==> config.mk <==
export PLATFORM = asap7
export DESIGN_NAME = hamming_scrubber
export DESIGN_NICKNAME = d
export VERILOG_FILES = /design/src/rtl/hamming_scrubber.sv
export SDC_FILE = /design/constraint.sdc
export NUM_CORES = 1
export LEC_CHECK = 0
export BUFFER_PORTS_ARGS = -buffer_cell BUFx2_ASAP7_75t_R
export CAP_MARGIN = 15
export CELL_PAD_IN_SITES_DETAIL_PLACEMENT = 1
export CELL_PAD_IN_SITES_GLOBAL_PLACEMENT = 1
export CORE_MARGIN = 1
export CORE_UTILIZATION = 46
export CORNER = TC
export CTS_CLUSTER_SIZE = 10
export DETAILED_ROUTE_END_ITERATION = 16
export PLACE_DENSITY_LB_ADDON = 0.1
export SETUP_SLACK_MARGIN = 2.0
export SLEW_MARGIN = 40
export SYNTH_ARGS = -nofsm -noshare
export SYNTH_HDL_FRONTEND = slang
export SYNTH_SLANG_ARGS = --single-unit
==> constraint.sdc <==
# times in ps, capacitances in fF
create_clock -name clk -period 638 [get_ports clk]
set_input_delay 31.9 -clock clk [delete_from_list [all_inputs] [get_ports clk]]
set_output_delay 31.9 -clock clk [all_outputs]
set_load 0.5 [all_outputs]
==> src/rtl/hamming_scrubber.sv <==
// Hamming SECDED memory scrubber.
// Walks addresses 0..DEPTH-1 once per start_i pulse. Each word is read and
// decoded. Single-bit errors are corrected and written back. Double errors
// are only counted. A programmable idle gap precedes every read.
// Codeword layout: bit 0 holds overall parity. Positions 1..CW-1 form a
// classic Hamming code with check bits at the power-of-two positions.
// Ports:
//   clk, rst            clock, synchronous active-high reset
//   start_i, interval_i pass trigger, idle cycles before each read
//   mem_req_o/we_o/addr_o/wdata_o, mem_gnt_i   request channel
//   mem_rvalid_i, mem_rdata_i                   read-return channel
//   busy_o, done_o                              pass status
//   corr_cnt_o, uncorr_cnt_o, last_err_addr_o   scrub statistics

package gray_area_package;
    // Smallest r with 2**r >= data_width + r + 1.
    function automatic int unsigned hamming_address_width(input int unsigned data_width);
        int unsigned r;
        r = 1;
        while ((32'd1 << r) < (data_width + r + 1)) r = r + 1;
        return r;
    endfunction
endpackage

// Combinational SECDED decoder: num_errors_o is 0, 1 (correctable at
// fault_location_o) or 2 (uncorrectable).
module hamming_decode #(
    parameter int unsigned  DATA_WIDTH = 32,
    localparam int unsigned HW = gray_area_package::hamming_address_width(DATA_WIDTH),
    localparam int unsigned CW = DATA_WIDTH + HW + 1
) (
    input  logic [CW-1:0] codeword_i,
    output logic [1:0]    num_errors_o,
    output logic [HW-1:0] fault_location_o
);
    logic [HW-1:0] syndrome;
    logic          parity;

    always_comb begin
        syndrome = '0;
        for (int i = 1; i < int'(CW); i++) begin
            if (codeword_i[i]) syndrome = syndrome ^ HW'(i);
        end
        parity           = ^codeword_i;
        fault_location_o = syndrome;
        if (!parity) begin
            num_errors_o = (syndrome == '0) ? 2'd0 : 2'd2;
        end else if (syndrome > HW'(CW - 1)) begin
            // Odd parity but syndrome points outside the word: not a single flip.
            num_errors_o = 2'd2;
        end else begin
            num_errors_o = 2'd1;
        end
    end
endmodule

module hamming_scrubber #(
    parameter int unsigned  DATA_WIDTH = 32,
    parameter int unsigned  DEPTH      = 256,
    parameter int unsigned  INTERVAL_W = 16,
    localparam int unsigned HW = gray_area_package::hamming_address_width(DATA_WIDTH),
    localparam int unsigned CW = DATA_WIDTH + HW + 1,
    localparam int unsigned AW = $clog2(DEPTH)
) (
    input  logic                  clk,
    input  logic                  rst,
    input  logic                  start_i,
    input  logic [INTERVAL_W-1:0] interval_i,
    output logic                  mem_req_o,
    output logic                  mem_we_o,
    output logic [AW-1:0]         mem_addr_o,
    output logic [CW-1:0]         mem_wdata_o,
    input  logic                  mem_gnt_i,
    input  logic                  mem_rvalid_i,
    input  logic [CW-1:0]         mem_rdata_i,
    output logic                  busy_o,
    output logic                  done_o,
    output logic [15:0]           corr_cnt_o,
    output logic [15:0]           uncorr_cnt_o,
    output logic [AW-1:0]         last_err_addr_o
);
    typedef enum logic [2:0] {IDLE, GAP, RD_REQ, RD_WAIT, CHECK, WR_REQ, NEXT} state_t;

    state_t                state_q, state_d;
    logic [INTERVAL_W-1:0] gap_q, interval_q;
    logic [CW-1:0]         rdata_q;
    logic [1:0]            num_errors;
    logic [HW-1:0]         fault_loc;

    logic start_pass, gap_dec, capture, log_corr, log_uncorr, advance, pass_end;

    hamming_decode #(.DATA_WIDTH(DATA_WIDTH)) u_decode (
        .codeword_i       (rdata_q),
        .num_errors_o     (num_errors),
        .fault_location_o (fault_loc)
    );

    // Next-state and per-cycle action decode.
    always_comb begin
        state_d    = state_q;
        start_pass = 1'b0;
        gap_dec    = 1'b0;
        capture    = 1'b0;
        log_corr   = 1'b0;
        log_uncorr = 1'b0;
        advance    = 1'b0;
        pass_end   = 1'b0;
        case (state_q)
            IDLE: begin
                // done_o high means the previous pass ends this cycle; drop start.
                if (start_i && !done_o) begin
                    start_pass = 1'b1;
                    state_d    = GAP;
                end
            end
            GAP: begin
                if (gap_q == '0) state_d = RD_REQ;
                else             gap_dec = 1'b1;
            end
            RD_REQ: begin
                if (mem_gnt_i) state_d = RD_WAIT;
            end
            RD_WAIT: begin
                if (mem_rvalid_i) begin
                    capture = 1'b1;
                    state_d = CHECK;
                end
            end
            CHECK: begin
                case (num_errors)
                    2'd1: begin
                        log_corr = 1'b1;
                        state_d  = WR_REQ;
                    end
                    2'd2: begin
                        log_uncorr = 1'b1;
                        state_d    = NEXT;
                    end
                    default: state_d = NEXT;
                endcase
            end
            WR_REQ: begin
                if (mem_gnt_i) state_d = NEXT;
            end
            NEXT: begin
                if (mem_addr_o == AW'(DEPTH - 1)) begin
                    pass_end = 1'b1;
                    state_d  = IDLE;
                end else begin
                    advance = 1'b1;
                    state_d = GAP;
                end
            end
            default: state_d = IDLE;
        endcase
    end

    // State, request outputs and statistics registers.
    always_ff @(posedge clk) begin
        if (rst) begin
            state_q         <= IDLE;
            gap_q           <= '0;
            interval_q      <= '0;
            rdata_q         <= '0;
            mem_req_o       <= 1'b0;
            mem_we_o        <= 1'b0;
            mem_addr_o      <= '0;
            mem_wdata_o     <= '0;
            busy_o          <= 1'b0;
            done_o          <= 1'b0;
            corr_cnt_o      <= '0;
            uncorr_cnt_o    <= '0;
            last_err_addr_o <= '0;
        end else begin
            state_q   <= state_d;
            mem_req_o <= (state_d == RD_REQ) || (state_d == WR_REQ);
            mem_we_o  <= (state_d == WR_REQ);
            busy_o    <= (state_d != IDLE);
            done_o    <= pass_end;

            if (start_pass) begin
                mem_addr_o   <= '0;
                gap_q        <= interval_i;
                interval_q   <= interval_i;
                corr_cnt_o   <= '0;
                uncorr_cnt_o <= '0;
            end else if (advance) begin
                mem_addr_o <= mem_addr_o + AW'(1);
                gap_q      <= interval_q;
            end else if (gap_dec) begin
                gap_q <= gap_q - INTERVAL_W'(1);
            end

            if (capture) rdata_q <= mem_rdata_i;

            if (log_corr) begin
                if (corr_cnt_o != 16'hFFFF) corr_cnt_o <= corr_cnt_o + 16'd1;
                last_err_addr_o <= mem_addr_o;
                mem_wdata_o     <= rdata_q ^ (CW'(1) << fault_loc);
            end

            if (log_uncorr) begin
                if (uncorr_cnt_o != 16'hFFFF) uncorr_cnt_o <= uncorr_cnt_o + 16'd1;
                last_err_addr_o <= mem_addr_o;
            end
        end
    end
endmodule

# Yosys cells after proc, flatten, opt, wreduce, memory -nomap -nowiden
# Cells that the tools add are included.
# word_totals
rom_bits,0
wordCells,156
ff_bits,165
memories,0
ramBits,0
out_inout_bits,91
latch_bits,0
# classes
mux,73
shifts,1
n_addsub,4
div_mod_pow,0
bitwise_logic,39
n_eq_ne,13
magnitude_cmp,1
n_mul,0
reduce_logical,12
# op_table
cell,n
2-to-1 mux 16 bit,9
2-to-1 mux 5 bit,16
2-to-1 mux 6 bit,7
inverter 3 bit,13
XOR reduction 39 bit,1
"left shift 1 x 6 -> 39 bit, first input constant",1
XOR 39 bit,1
"adder 16 x 1 -> 16 bit, second input constant",2
2-to-1 mux 4 bit,8
"inequality test 16 bit, second input constant",2
2-to-1 mux 3 bit,9
inverter 2 bit,13
case mux 3 bit (7 select lines),1
inverter 4 bit,5
logical NOT 16 bit,1
2-to-1 mux 8 bit,2
"subtractor 16 x 1 -> 16 bit, second input constant",1
2-to-1 mux 1 bit,15
"== test 3 bit, second input constant",4
2-to-1 mux 2 bit,6
"== test 3 x 2 -> 1 bit, second input constant",3
"adder 8 x 1 -> 8 bit, second input constant",1
"== test 8 bit, second input constant",1
"> comparator 6 bit, second input constant",1
14 further kinds,20

# Longest topological paths before layout
# depth
ltp_word,78
mapped_depth,12
ltp_nobuf,10

# Hierarchy
# A second synthesis with hierarchy kept.
# unflattened
hier_cells,1075
hier_area_um2,137.650
# by_module_without_submodules
module,instances,area_per_inst_um2,seq_area_each_um2,cells_per_inst
hamming_scrubber,1,123.945,48.114,986
hamming_decode,1,13.705,0.000,89

# Worst setup path after synthesis
# No wires, ideal clock.
# synth_path
kind,reg-to-reg
startpoint,register corr_cnt_o[0]
endpoint,register corr_cnt_o[2]
required_ps,632.3
path_stages_with_launch,12
slack_ps,168.3
setup_ps,5.7
path_buffers,1
arrival_time_ps,464.0
path_cell_list,DFFHQNx1 -> OR3x1 -> OR4x1 -> OR3x1 -> OR2x6 -> OR5x1 -> OR4x1 -> AND4x2 -> BUFx6f -> OA211x2 -> AO21x1 -> AO21x2
# synth_via
elab_chain_cells,3
elab_cells_between_ends,4
# synth_rtl
element,line_no,text
"start, declared",78,"output logic [15:0] corr_cnt_o,"
"start signal, assigned",197,if (corr_cnt_o != 16'hFFFF) corr_cnt_o <= corr_cnt_o + 16'd1;
adder 16 x 1 -> 16 bit / inequality test 16 bit (equally long branches),197,
2-to-1 mux 16 bit (*),197,
2-to-1 mux 16 bit (*),196,if (log_corr) begin
# Every way passes the cells marked *; elsewhere a longest branch is shown, timed or not.
# A chain may end at the register's enable or synchronous reset.

# Final worst setup path
# layout_path
startpoint,register rdata_q[14]
endpoint,register mem_wdata_o[10]
# layout_via
elab_chain_cells,43
elab_cells_between_ends,56
# layout_rtl
element,line_no,text
"start, declared",86,logic [CW-1:0] rdata_q;
"start signal, assigned",194,if (capture) rdata_q <= mem_rdata_i;
2-to-1 mux 4 bit,42,if (codeword_i[i]) syndrome = syndrome ^ HW'(i);
inverter 4 bit (no line),n/a,
2-to-1 mux 4 bit,42,
2-to-1 mux 5 bit (2 in a row),42,
inverter 2 bit (no line) / 2-to-1 mux 5 bit (equally long branches),n/a,
2-to-1 mux 5 bit,42,
inverter 3 bit (no line) / inverter 2 bit (equally long branches),n/a,
2-to-1 mux 5 bit,42,
[... 26 more ...],n/a,
inverter 3 bit (no line),n/a,
2-to-1 mux 6 bit,42,
> comparator 6 bit / logical NOT 6 bit (equally long branches),"48, 47",
"2-to-1 mux 2 bit, on equally long branches","48, 47",
2-to-1 mux 2 bit,46,if (!parity) begin
== test 2 x 1 -> 1 bit,130,case (num_errors)
2-to-1 mux 1 bit,130,
2-to-1 mux 1 bit,108,case (state_q)
"end signal, assigned",199,mem_wdata_o <= rdata_q ^ (CW'(1) << fault_loc);
"end, declared",72,"output logic [CW-1:0] mem_wdata_o,"
# Parallel ways exist; a longest one is shown, timed or not.

==> results_dict.tcl <==
set metrics [dict create \
    final_cell_mix "261 x BUFx2, 165 x DFFHQNx1, 114 x XNOR2x2, 111 x INVx1, 97 x AND2x2" \
    io_pins 151 \
    fin_skew_ps 6.087 \
    drv_slew 0 \
    core-area_sq_um 293.9 \
    crit_arrival_ps 596 \
    cts-root-buf "BUFx4" \
    worstSetupPathType "flip-flop to flip-flop" \
    antenna_cells 0 \
    layout_commonest_cell "BUFx2" \
    hold_buffers 111 \
    cts_resized 0 \
    syn_to_final_growth_pct 18.72 \
    row_count 63 \
    async_flop_share 0 \
    grt_pass1_vias 9796 \
    critPathMaxStageDelay_ps 70 \
    tns_ps 0 \
    path_max_fanout 38 \
    netlist_area_sq_um 138.1 \
    finalCriticalPeriod_ps 524.4 \
    drt_iter0_drc 298 \
    drc 0 \
    setup_violations 0 \
    total_leakage_power_uw 0.1699 \
    max-cap-violations 0 \
    worstPathCellList "XNOR2x2 > XNOR2x2 > XNOR2x2 > XNOR2x2 > XNOR2x2 > OR4x1 > AND3x1 > BUFx6f > NOR2x1 > AO21x1 > AND2x2" \
    ys_seq_area_frac 0.3483 \
    fp.dieW_um 19.33 \
    power_frac_clock 0.276 \
    nets 1380 \
    cts_tree "done" \
    p_switching_uw 332.5 \
    wl_per_cell_um 2.072 \
    syn_nets 1146 \
    htree_levels 4 \
    cts_buffers 17 \
    layout-drive-gt1-share 0.4846 \
    cp-end-kind "flip-flop" \
    grt_pass1_wl_um 4839 \
    grt_usage 0.1007 \
    yosysWarnings 1 \
    critPathLaunchType "flip-flop" \
    ys.flop_type "DFFHQNx1" \
    grt_start_max_net_pins 86 \
    crit_path_frequent_cell "XNOR2x2" \
    seq_power_share 0.347 \
    start_util 0.4699 \
    routed_wl_um 3023 \
    die_height_um 19.33 \
    slowest_stage "DFFHQNx1" \
    status "complete, no violations" \
    slew_headroom 0.4691 \
    cp_top_family "XOR/XNOR gates" \
    synthDistinctLibCells 33 \
    postCtsSetupRepairBufs 0 \
    clkTransAtPathRegs_ps 17 \
    worst_pin_slew_ps 169.9 \
    worstPathRequired_ps 710 \
    syn_area_per_cell_sq_um 0.1272 \
    viasPerCell 6.803 \
    power_density_nw_per_um2 6567 \
    portBuffers 150 \
    p_int_uw 744.3 \
    hold_path_class "input pin to flip-flop" \
    dr.pass1.iters 4 \
    clock_latency_ps 86 \
    place_ws_ps 120.1 \
    grt_overflow 0 \
    timing.final.crit_share 0.8219 \
    die-area_sq_um 373.6 \
    vdd_drop_max_uv 3330 \
    worst-path-buf-inv 1 \
    ys_ff_latch 165 \
    vias 9925 \
    gp_congestion 0.5547 \
    fin_ws_ps 113.6 \
    switching_share 0.3087 \
    antenna_left 0 \
    rsz0062_at_grt "false" \
    clockBufferDepth 2 \
    timing.fmax_ghz 1.907 \
    finalHoldViolations 0 \
    cts_sinks 165 \
    syn_inst 1086 \
    hpwl_um 2082 \
    share_comb_of_total_power 0.377 \
]
-- synth_stat cells (13+ instances only) --
cell / instances / area share
AND2x2: 97 / 0.061
AND3x1: 35 / 0.022
AO21x1: 83 / 0.053
AOI211x1: 15 / 0.019
AOI21x1: 21 / 0.018
BUFx2: 54 / 0.028
DFFHQNx1: 165 / 0.35
INVx1: 112 / 0.035
NAND2x1: 86 / 0.054
NOR2x1: 84 / 0.053
OA211x2: 67 / 0.057
OA21x2: 30 / 0.022
OR2x2: 16 / 0.010
OR3x1: 46 / 0.029
XNOR2x2: 114 / 0.13
XOR2x2: 13 / 0.015
-- final cells by class --
type / instances / area [sq um]
fill: 2154 / 129.9
multi-input combinational: 753 / 80.95
clock inverter: 7 / 0.5978
tap: 126 / 3.674
sequential: 165 / 48.11
inverter: 112 / 4.913
clock buffer: 25 / 5.205
timing repair buffer: 271 / 20.54
-- stage by stage --
step	power [uW]	cell area, sq um	util	std cells	hold WS, ps
6_report	1077	164.0	0.5579	1459	5.914
5_1_grt	1110	164.0	0.5579	1459	0.8872
4_1_cts	1081	163.4	0.5558	1457	0.2164
3_5_place_dp	777.5	149.5	0.5085	1314	57.36
3_3_place_gp	775.8	149.5	0.5085	1314	57.38
2_1_floorplan	733.5	138.1	-	1086	39.42
-- state kept, by name, summed over array words and instances, names as in the netlist, 3 cells and up --
register         cells
state_q              3
rdata_q             39
mem_addr_o           8
interval_q          16
corr_cnt_o          16
gap_q               16
uncorr_cnt_o        16
last_err_addr_o      8
mem_wdata_o         39
-- path summary, 6_finish.rpt --
path / from / end / slack, ps / cells after the start
hold / removal: interval_i[13] / interval_q[13] / 6 / 5
hold reg to reg: interval_q[6] / interval_q[6] / 57 / 1
setup / recovery: rdata_q[14] / mem_wdata_o[10] / 114 / 11
setup reg to reg: rdata_q[14] / mem_wdata_o[10] / 114 / 11
-- tightest hold or removal path, delay by kind of cell --
family / cells / cell delay [ps]
buffers and inverters: 2 / 33
AND/OR/NAND/NOR: 2 / 21
AO/OA/AOI/OAI: 1 / 19
-- layer usage --
metal | routed length, um | global-route usage | vias to the layer above
M1 | - | - | 4046
M2 | 1370 | 0.2517 | 5406
M3 | 1355 | 0.1853 | 378
M4 | 197 | 0.02916 | 93
M5 | 100 | 0.02771 | 2
M6 | 0 | 0 | 0
M7 | 0 | 0 | -
-- kinds of logic after synthesis --
| kind of cell | after synthesis | share of synthesized area |
|---|---|---|
| xor gates and xnor gates | 127 | 0.1475 |
| AOI/OAI and AO/OA | 240 | 0.1897 |
| and+or+nand+nor | 386 | 0.2489 |
| buffers and inverters | 168 | 0.06565 |
| DFF | 165 | 0.3483 |
-- power by group through the flow --
stage	registers [uW]	logic (uW)	clock network, uW
detailed placement	385	393	0
finish	374	406	297
CTS	374	406	301
global route	375	425	310
floorplan	381	353	0
global placement	385	391	0
No activity file was read; power rests on OpenSTA's default activity.
